**config.mk**
```make
export PLATFORM = asap7
export DESIGN_NAME = ssd1306_seq_flat
export DESIGN_NICKNAME = d
export VERILOG_FILES = /design/src/rtl/ssd1306_seq_if.sv /design/src/rtl/ssd1306_seq.sv /design/src/flat_wrapper.sv
export SDC_FILE = /design/constraint.sdc
export NUM_CORES = 1
export LEC_CHECK = 0
export BUFFER_PORTS_ARGS = -buffer_cell BUFx4_ASAP7_75t_R
export CORE_ASPECT_RATIO = 1.4
export CORE_MARGIN = 2
export CORE_UTILIZATION = 25
export CORNER = BC
export DETAILED_ROUTE_END_ITERATION = 10
export HOLD_SLACK_MARGIN = 5.0
export MAX_ROUTING_LAYER = M5
export PLACE_DENSITY_LB_ADDON = 0.1
export SYNTH_ARGS = -nofsm -noshare
export SYNTH_HDL_FRONTEND = slang
export SYNTH_SLANG_ARGS = --single-unit
```
**constraint.sdc**
```tcl
# times in ps, capacitances in fF
create_clock -name clk -period 310 [get_ports clk]
set_clock_uncertainty 5 [all_clocks]
set_input_delay 62 -clock clk [delete_from_list [all_inputs] [get_ports clk]]
set_output_delay 62 -clock clk [all_outputs]
set_load 5 [all_outputs]
```
**src/rtl/ssd1306_seq_if.sv**
```systemverilog
// Command/handshake bundle between the SSD1306 sequencer (master) and i2c_api (slave).
interface ssd1306_seq_if;
    logic       i2c_enable;
    logic [7:0] i2c_function;
    logic [7:0] i2c_dev_reg;
    logic [7:0] i2c_data_tx;
    logic       i2c_ready;
    logic       i2c_done;

    modport master (
        output i2c_enable, i2c_function, i2c_dev_reg, i2c_data_tx,
        input  i2c_ready, i2c_done
    );
    modport slave (
        input  i2c_enable, i2c_function, i2c_dev_reg, i2c_data_tx,
        output i2c_ready, i2c_done
    );
endinterface

```
**src/rtl/ssd1306_seq.sv**
```systemverilog
// SSD1306 sequencer: power-up delay, init command list, then framebuffer flushes to GDDRAM
// through i2c_api, one command at a time with a watchdog on every command.
module ssd1306_seq #(
    parameter int unsigned CLK_FREQ     = 25_000_000,
    parameter int unsigned PWRUP_US     = 1000,
    parameter int unsigned HEIGHT       = 64,
    parameter int unsigned TIMEOUT      = 2_000_000,
    parameter logic [7:0]  FN_IDLE      = 8'h00,
    parameter logic [7:0]  FN_WRITE_8   = 8'h01,
    parameter logic [7:0]  FN_WRITE_RAW = 8'h02,
    parameter logic [7:0]  FN_START     = 8'h03,
    parameter logic [7:0]  FN_STOP      = 8'h04,
    localparam int unsigned FB_BYTES    = 128 * HEIGHT / 8,
    localparam int unsigned AW          = $clog2(FB_BYTES)
) (
    input  logic          clk,
    input  logic          resetn,
    input  logic          flush_req,
    output logic          init_done,
    output logic          busy,
    output logic          err,
    output logic [AW-1:0] fb_addr,
    input  logic [7:0]    fb_data,
    ssd1306_seq_if.master i2c
);

    localparam int unsigned CW       = AW + 1;
    localparam int unsigned PWR_CYC  = CLK_FREQ / 1_000_000 * PWRUP_US;
    localparam int unsigned PWR_LAST = (PWR_CYC > 0) ? PWR_CYC - 1 : 0;
    localparam int unsigned PW       = $clog2(PWR_CYC + 2);
    localparam int unsigned WDW      = $clog2(TIMEOUT + 1);

    typedef enum logic [3:0] {
        S_PWRUP, S_INIT, S_IDLE, S_WIN, S_START, S_CTRL, S_DATA, S_STOP, S_ERR
    } state_t;

    state_t         state_r;
    logic           init_done_r, busy_r, err_r, en_r, cmd_act_r, gap_r;
    logic [AW-1:0]  fb_addr_r;
    logic [7:0]     fn_r, dev_r, tx_r;
    logic [PW-1:0]  pwr_r;
    logic [WDW-1:0] wd_r;
    logic [4:0]     idx_r;
    logic [CW-1:0]  cnt_r;

    function automatic logic [7:0] init_byte(input logic [4:0] i);
        case (i)
            5'd0:    init_byte = 8'hAE;
            5'd1:    init_byte = 8'hD5;
            5'd2:    init_byte = 8'h80;
            5'd3:    init_byte = 8'hA8;
            5'd4:    init_byte = 8'(HEIGHT - 1);
            5'd5:    init_byte = 8'hD3;
            5'd6:    init_byte = 8'h00;
            5'd7:    init_byte = 8'h40;
            5'd8:    init_byte = 8'h8D;
            5'd9:    init_byte = 8'h14;
            5'd10:   init_byte = 8'h20;
            5'd11:   init_byte = 8'h00;
            5'd12:   init_byte = 8'hA1;
            5'd13:   init_byte = 8'hC8;
            5'd14:   init_byte = 8'hDA;
            5'd15:   init_byte = (HEIGHT == 64) ? 8'h12 : 8'h02;
            5'd16:   init_byte = 8'h81;
            5'd17:   init_byte = 8'hCF;
            5'd18:   init_byte = 8'hD9;
            5'd19:   init_byte = 8'hF1;
            5'd20:   init_byte = 8'hDB;
            5'd21:   init_byte = 8'h40;
            5'd22:   init_byte = 8'hA4;
            5'd23:   init_byte = 8'hA6;
            5'd24:   init_byte = 8'hAF;
            default: init_byte = 8'hE3;
        endcase
    endfunction

    // Column range 0..127 and page range 0..last page, so the data stream fills the whole panel.
    function automatic logic [7:0] win_byte(input logic [4:0] i);
        case (i)
            5'd0:    win_byte = 8'h21;
            5'd1:    win_byte = 8'h00;
            5'd2:    win_byte = 8'h7F;
            5'd3:    win_byte = 8'h22;
            5'd4:    win_byte = 8'h00;
            5'd5:    win_byte = 8'(HEIGHT / 8 - 1);
            default: win_byte = 8'hE3;
        endcase
    endfunction

    // Sequencer FSM: issue one command, hold it until done, then FN_IDLE gap before the next.
    always_ff @(posedge clk) begin
        if (!resetn) begin
            state_r     <= S_PWRUP;
            init_done_r <= 1'b0;
            busy_r      <= 1'b1;
            err_r       <= 1'b0;
            en_r        <= 1'b0;
            fn_r        <= FN_IDLE;
            dev_r       <= 8'h00;
            tx_r        <= 8'h00;
            fb_addr_r   <= '0;
            cmd_act_r   <= 1'b0;
            gap_r       <= 1'b0;
            pwr_r       <= '0;
            wd_r        <= '0;
            idx_r       <= 5'd0;
            cnt_r       <= '0;
        end else begin
            gap_r <= 1'b0;
            case (state_r)
                S_PWRUP: begin
                    if (pwr_r == PW'(PWR_LAST)) begin
                        state_r <= S_INIT;
                        en_r    <= 1'b1;
                    end else begin
                        pwr_r <= pwr_r + PW'(1);
                    end
                end
                S_IDLE: begin
                    if (flush_req) begin
                        state_r <= S_WIN;
                        busy_r  <= 1'b1;
                        idx_r   <= 5'd0;
                    end
                end
                S_ERR: begin
                    state_r <= S_ERR;
                end
                S_INIT, S_WIN, S_START, S_CTRL, S_DATA, S_STOP: begin
                    if (cmd_act_r) begin
                        if (i2c.i2c_done) begin
                            cmd_act_r <= 1'b0;
                            fn_r      <= FN_IDLE;
                            gap_r     <= 1'b1;
                            case (state_r)
                                S_INIT: begin
                                    if (idx_r == 5'd24) begin
                                        init_done_r <= 1'b1;
                                        busy_r      <= 1'b0;
                                        state_r     <= S_IDLE;
                                        idx_r       <= 5'd0;
                                    end else begin
                                        idx_r <= idx_r + 5'd1;
                                    end
                                end
                                S_WIN: begin
                                    if (idx_r == 5'd5) begin
                                        state_r <= S_START;
                                    end else begin
                                        idx_r <= idx_r + 5'd1;
                                    end
                                end
                                S_START: state_r <= S_CTRL;
                                S_CTRL: begin
                                    state_r   <= S_DATA;
                                    cnt_r     <= '0;
                                    fb_addr_r <= '0;
                                end
                                S_DATA: begin
                                    // Address only advances on non-final bytes, so it never wraps.
                                    if (cnt_r == CW'(FB_BYTES - 1)) begin
                                        state_r <= S_STOP;
                                    end else begin
                                        cnt_r     <= cnt_r + CW'(1);
                                        fb_addr_r <= cnt_r[AW-1:0] + AW'(1);
                                    end
                                end
                                S_STOP: begin
                                    state_r <= S_IDLE;
                                    busy_r  <= 1'b0;
                                end
                                default: state_r <= S_ERR;
                            endcase
                        end else if (wd_r == WDW'(TIMEOUT - 1)) begin
                            err_r     <= 1'b1;
                            state_r   <= S_ERR;
                            fn_r      <= FN_IDLE;
                            en_r      <= 1'b0;
                            busy_r    <= 1'b0;
                            cmd_act_r <= 1'b0;
                        end else begin
                            wd_r <= wd_r + WDW'(1);
                        end
                    end else if (!gap_r && i2c.i2c_ready) begin
                        cmd_act_r <= 1'b1;
                        wd_r      <= '0;
                        dev_r     <= 8'h00;
                        case (state_r)
                            S_INIT: begin
                                fn_r <= FN_WRITE_8;
                                tx_r <= init_byte(idx_r);
                            end
                            S_WIN: begin
                                fn_r <= FN_WRITE_8;
                                tx_r <= win_byte(idx_r);
                            end
                            S_START: begin
                                fn_r <= FN_START;
                                tx_r <= 8'h00;
                            end
                            S_CTRL: begin
                                fn_r <= FN_WRITE_RAW;
                                tx_r <= 8'h40;
                            end
                            S_DATA: begin
                                fn_r <= FN_WRITE_RAW;
                                tx_r <= fb_data;
                            end
                            S_STOP: begin
                                fn_r <= FN_STOP;
                                tx_r <= 8'h00;
                            end
                            default: fn_r <= FN_IDLE;
                        endcase
                    end
                end
                default: begin
                    state_r <= S_ERR;
                    err_r   <= 1'b1;
                    en_r    <= 1'b0;
                    busy_r  <= 1'b0;
                    fn_r    <= FN_IDLE;
                end
            endcase
        end
    end

    assign init_done        = init_done_r;
    assign busy             = busy_r;
    assign err              = err_r;
    assign fb_addr          = fb_addr_r;
    assign i2c.i2c_enable   = en_r;
    assign i2c.i2c_function = fn_r;
    assign i2c.i2c_dev_reg  = dev_r;
    assign i2c.i2c_data_tx  = tx_r;

endmodule

```
**src/flat_wrapper.sv**
```systemverilog
// flat-port wrapper written by rule: the top's interface ports become plain ports
module ssd1306_seq_flat 
#(
    parameter int unsigned CLK_FREQ     = 25_000_000,
    parameter int unsigned PWRUP_US     = 1000,
    parameter int unsigned HEIGHT       = 64,
    parameter int unsigned TIMEOUT      = 2_000_000,
    parameter logic [7:0]  FN_IDLE      = 8'h00,
    parameter logic [7:0]  FN_WRITE_8   = 8'h01,
    parameter logic [7:0]  FN_WRITE_RAW = 8'h02,
    parameter logic [7:0]  FN_START     = 8'h03,
    parameter logic [7:0]  FN_STOP      = 8'h04,
    localparam int unsigned FB_BYTES    = 128 * HEIGHT / 8,
    localparam int unsigned AW          = $clog2(FB_BYTES)
)
  (clk, resetn, flush_req, init_done, busy, err, fb_addr, fb_data, i2c_i2c_enable, i2c_i2c_function, i2c_i2c_dev_reg, i2c_i2c_data_tx, i2c_i2c_ready, i2c_i2c_done);
  ssd1306_seq_if i2c_i ();
  input  logic clk;
  input  logic resetn;
  input  logic flush_req;
  output logic init_done;
  output logic busy;
  output logic err;
  output logic [AW-1:0] fb_addr;
  input  logic [7:0] fb_data;
  output wire logic [$bits(i2c_i.i2c_enable)-1:0] i2c_i2c_enable;
  output wire logic [$bits(i2c_i.i2c_function)-1:0] i2c_i2c_function;
  output wire logic [$bits(i2c_i.i2c_dev_reg)-1:0] i2c_i2c_dev_reg;
  output wire logic [$bits(i2c_i.i2c_data_tx)-1:0] i2c_i2c_data_tx;
  input wire logic [$bits(i2c_i.i2c_ready)-1:0] i2c_i2c_ready;
  input wire logic [$bits(i2c_i.i2c_done)-1:0] i2c_i2c_done;
  assign i2c_i2c_enable = i2c_i.i2c_enable;
  assign i2c_i2c_function = i2c_i.i2c_function;
  assign i2c_i2c_dev_reg = i2c_i.i2c_dev_reg;
  assign i2c_i2c_data_tx = i2c_i.i2c_data_tx;
  assign i2c_i.i2c_ready = i2c_i2c_ready;
  assign i2c_i.i2c_done = i2c_i2c_done;
  ssd1306_seq #(.CLK_FREQ(CLK_FREQ), .PWRUP_US(PWRUP_US), .HEIGHT(HEIGHT), .TIMEOUT(TIMEOUT), .FN_IDLE(FN_IDLE), .FN_WRITE_8(FN_WRITE_8), .FN_WRITE_RAW(FN_WRITE_RAW), .FN_START(FN_START), .FN_STOP(FN_STOP)) u_core (.clk(clk), .resetn(resetn), .flush_req(flush_req), .init_done(init_done), .busy(busy), .err(err), .fb_addr(fb_addr), .fb_data(fb_data), .i2c(i2c_i));
endmodule
```
==> results.cfg <==
[place]
gp_congestion = 0.573
preCtsSetupSlack_ps = 6.11
port_buffers = 37
place_hpwl_um = 1220
placed_area_um2 = 76.8
dp_cells = 743

[route]
wl_m4_um = 80
m2_length_um = 610
viasPerCell = 6.56
ant_nets = 0
drt_iter0_drc = 91
first_pass_iters = 4
wl_m3_um = 835
highest-signal-layer = M5
wl_um = 1580
drc = 0
vias = 4977
wire_per_inst_um = 2.08

[cells_and_area]
nets = 623
areaGrowthSynthToFinish_pct = 13.2
final_area_um2 = 79.0
nFillCells = 1270
n_antenna_cell = 0
seq_area_um2 = 23.6
stdcell_count = 759
layout-drive-gt1-share_pct = 36.6
multiInputGateArea_um2 = 38.7
finalCoreUtilization_pct = 28.9

[run_status]
status = finished, final reports clean

[timing]
hold_violations = 0
worst_slew_pin_slew_ps = 75.2
rsz0062_at_grt = no
clock.fmax_ghz = 3.34
fin_ws_ps = 10.6
final_max_slew_viol_count = 0
setup_tns_ps = 0
setup_viol = 0
period_share_pct = 96.6
relSlewSlack_pct = 76.5
min_period_ps = 299

[pwr]
vdd_drop_max_mv = 3.32
p_int_uw = 844
switchingPower_uw = 428
power_density_mw_per_mm2 = 16100
combPwrFrac_pct = 36.4
p_leak_nw = 53.4
seq_power_share_pct = 38.5
p_sw_share_pct = 33.7
clock_power_share_pct = 25.0

[logic_synthesis]
synth_top_cells_by_area = DFFHQNx1 34%, AND3x1 5.6%, AND2x2 4.5%
yosysWarnings = 1
synth_area_leader_cell = DFFHQNx1
synth.top_cell.area_share_pct = 33.9
yosysUniqueCellTypes = 48
synth_cells = 568
syn_area_um2 = 69.8
synthFlopType = DFFHQNx1
netlist_top_cells_count = 81 x DFFHQNx1, 59 x INVx1, 45 x AND3x1
synth.most_common_cell = DFFHQNx1
yosys_register_bits = 81
async_flop_share_pct = 0
syn-mean-instance-area_um2 = 0.123
ys_seq_area_share_pct = 33.9

[clocking]
postCtsHoldBufs = 0
h-tree-depth = 3
cts.sinks = 81
cts.path.max_buffers = 2
clk_pin_slew_worst_paths_ps = 20
root_buffer = BUFx4
cts_tree = built
clkLatencyLatePin_ps = 52
cts_setup_buffers = 0
cts_buffers = 9
cts_resized = 0

[grt]
grt_start_max_net_pins = 28
grt_pass1_wl_um = 2450
grt.overflow.total = 0
grt_usage_pct = 5.82
first_global_vias = 4733

[setup_path]
cp.required_ps = 347
path_max_fanout = 10
worstSetupPathType = flip-flop to flip-flop
cp.arrival_ps = 336
critPathCaptureType = flip-flop
cp-start-kind = flip-flop

[floorplan]
initial_utilization_pct = 25.6
row_count = 72
die_h_um = 23.8
io_pins = 51
core_um2 = 273
fp.dieW_um = 18.1
fp.dieArea_um2 = 430

[worst_hold_path]
min_path_type = flip-flop to flip-flop

[job]
cap_violations = 0
cell families after synthesis:
logic type	after synthesis	share of synthesized area, %
simple gates	233	31.4
compound gates	120	20.0
xor+xnor	17	3.91
fa+ha+maj	1	0.188
other cells	1	0.0627
flops	81	33.9
buf+inv	115	10.6
path summary, 6_finish.rpt:
check	start	to	slack (ps)	cells after the start
max	u_core.state_r[2]	flip-flop	11	10
min	u_core.cnt_r[10]	u_core.cnt_r[10]	40	2
min reg2reg	u_core.cnt_r[10]	u_core.cnt_r[10]	40	2
max reg2reg	u_core.state_r[2]	flip-flop	11	10
state kept, by name, indices dropped and copies added, names as in the netlist, 3 cells and up, named ones only:
register                 cells
u_core.i2c.i2c_function      3
u_core.cnt_r                11
u_core.i2c.i2c_data_tx       8
u_core.idx_r                 5
u_core.pwr_r                15
u_core.state_r               4
u_core.wd_r                 21
layout by cell type (no fill, tap or decap), types with 3 or more instances in the layout:
cell type  Yosys  layout
AND2x2        36      36
AND3x1        45      45
AND4x1        15      15
AND4x2         4       4
AO21x1        18      18
AO221x1       10      10
AO32x1         3       3
AOI21x1       12      12
BUFx3          4      30
BUFx4          1      46
DFFHQNx1      81      80
INVx1         59      59
INVx2          5       5
INVx5          1       3
NAND2x1       33      33
NAND2x2        3       3
NOR2x1        23      23
OA211x2       19      19
OA21x2        29      29
OAI21x1       16      16
OR2x2         11      11
OR3x1         29      29
OR4x1         15      15
OR5x1          9       9
TIELOx1        1      13
XNOR2x2       10      10
XOR2x2         7       7
critical path, cell delays in order (launching register included):
cell,delay (ps)
DFFHQNx1,55
BUFx3,26
NAND2x1,16
NOR2x1,11
AND4x2,32
AND3x4,24
AOI221x1,39
INVx5,24
AND2x4,19
AO221x1,14
AO221x2,23
per-stage QoR:
stage | hold WS [ps] | power, mW
2_1_floorplan | 37.0 | 0.884
5_1_grt | 42.3 | 1.31
4_1_cts | 40.1 | 1.28
6_report | 39.9 | 1.27
3_5_place_dp | 39.5 | 0.972
3_3_place_gp | 38.4 | 0.973
area by class of cell:
| class | instances | area share [%] |
|---|---|---|
| Clock buffer | 12 | 2.31 |
| Tap cell | 144 | 5.32 |
| Multi-Input combinational cell | 371 | 49.0 |
| Tie cell | 13 | 0.720 |
| Sequential cell | 81 | 29.9 |
| Clock inverter | 4 | 0.443 |
| Inverter | 65 | 3.77 |
| Timing Repair Buffer | 69 | 8.48 |
routing by layer:
layer  up-vias  global-route usage (%)
M1        2022                       -
M2        2732                    8.84
M3         179                    9.85
M4          44                    1.30
M5           0                    1.57
M6           0                       -
M7           -                       -
power groups by stage:
stage                     Combinational [mW]  Clock [mW]  Sequential (mW)
after floorplan                        0.387           0            0.496
after global placement                 0.466           0            0.506
after detailed placement               0.465           0            0.506
after CTS                              0.467       0.325            0.490
after global routing                   0.483       0.338            0.492
final                                  0.464       0.318            0.490
No activity file was read; power rests on OpenSTA's default activity.
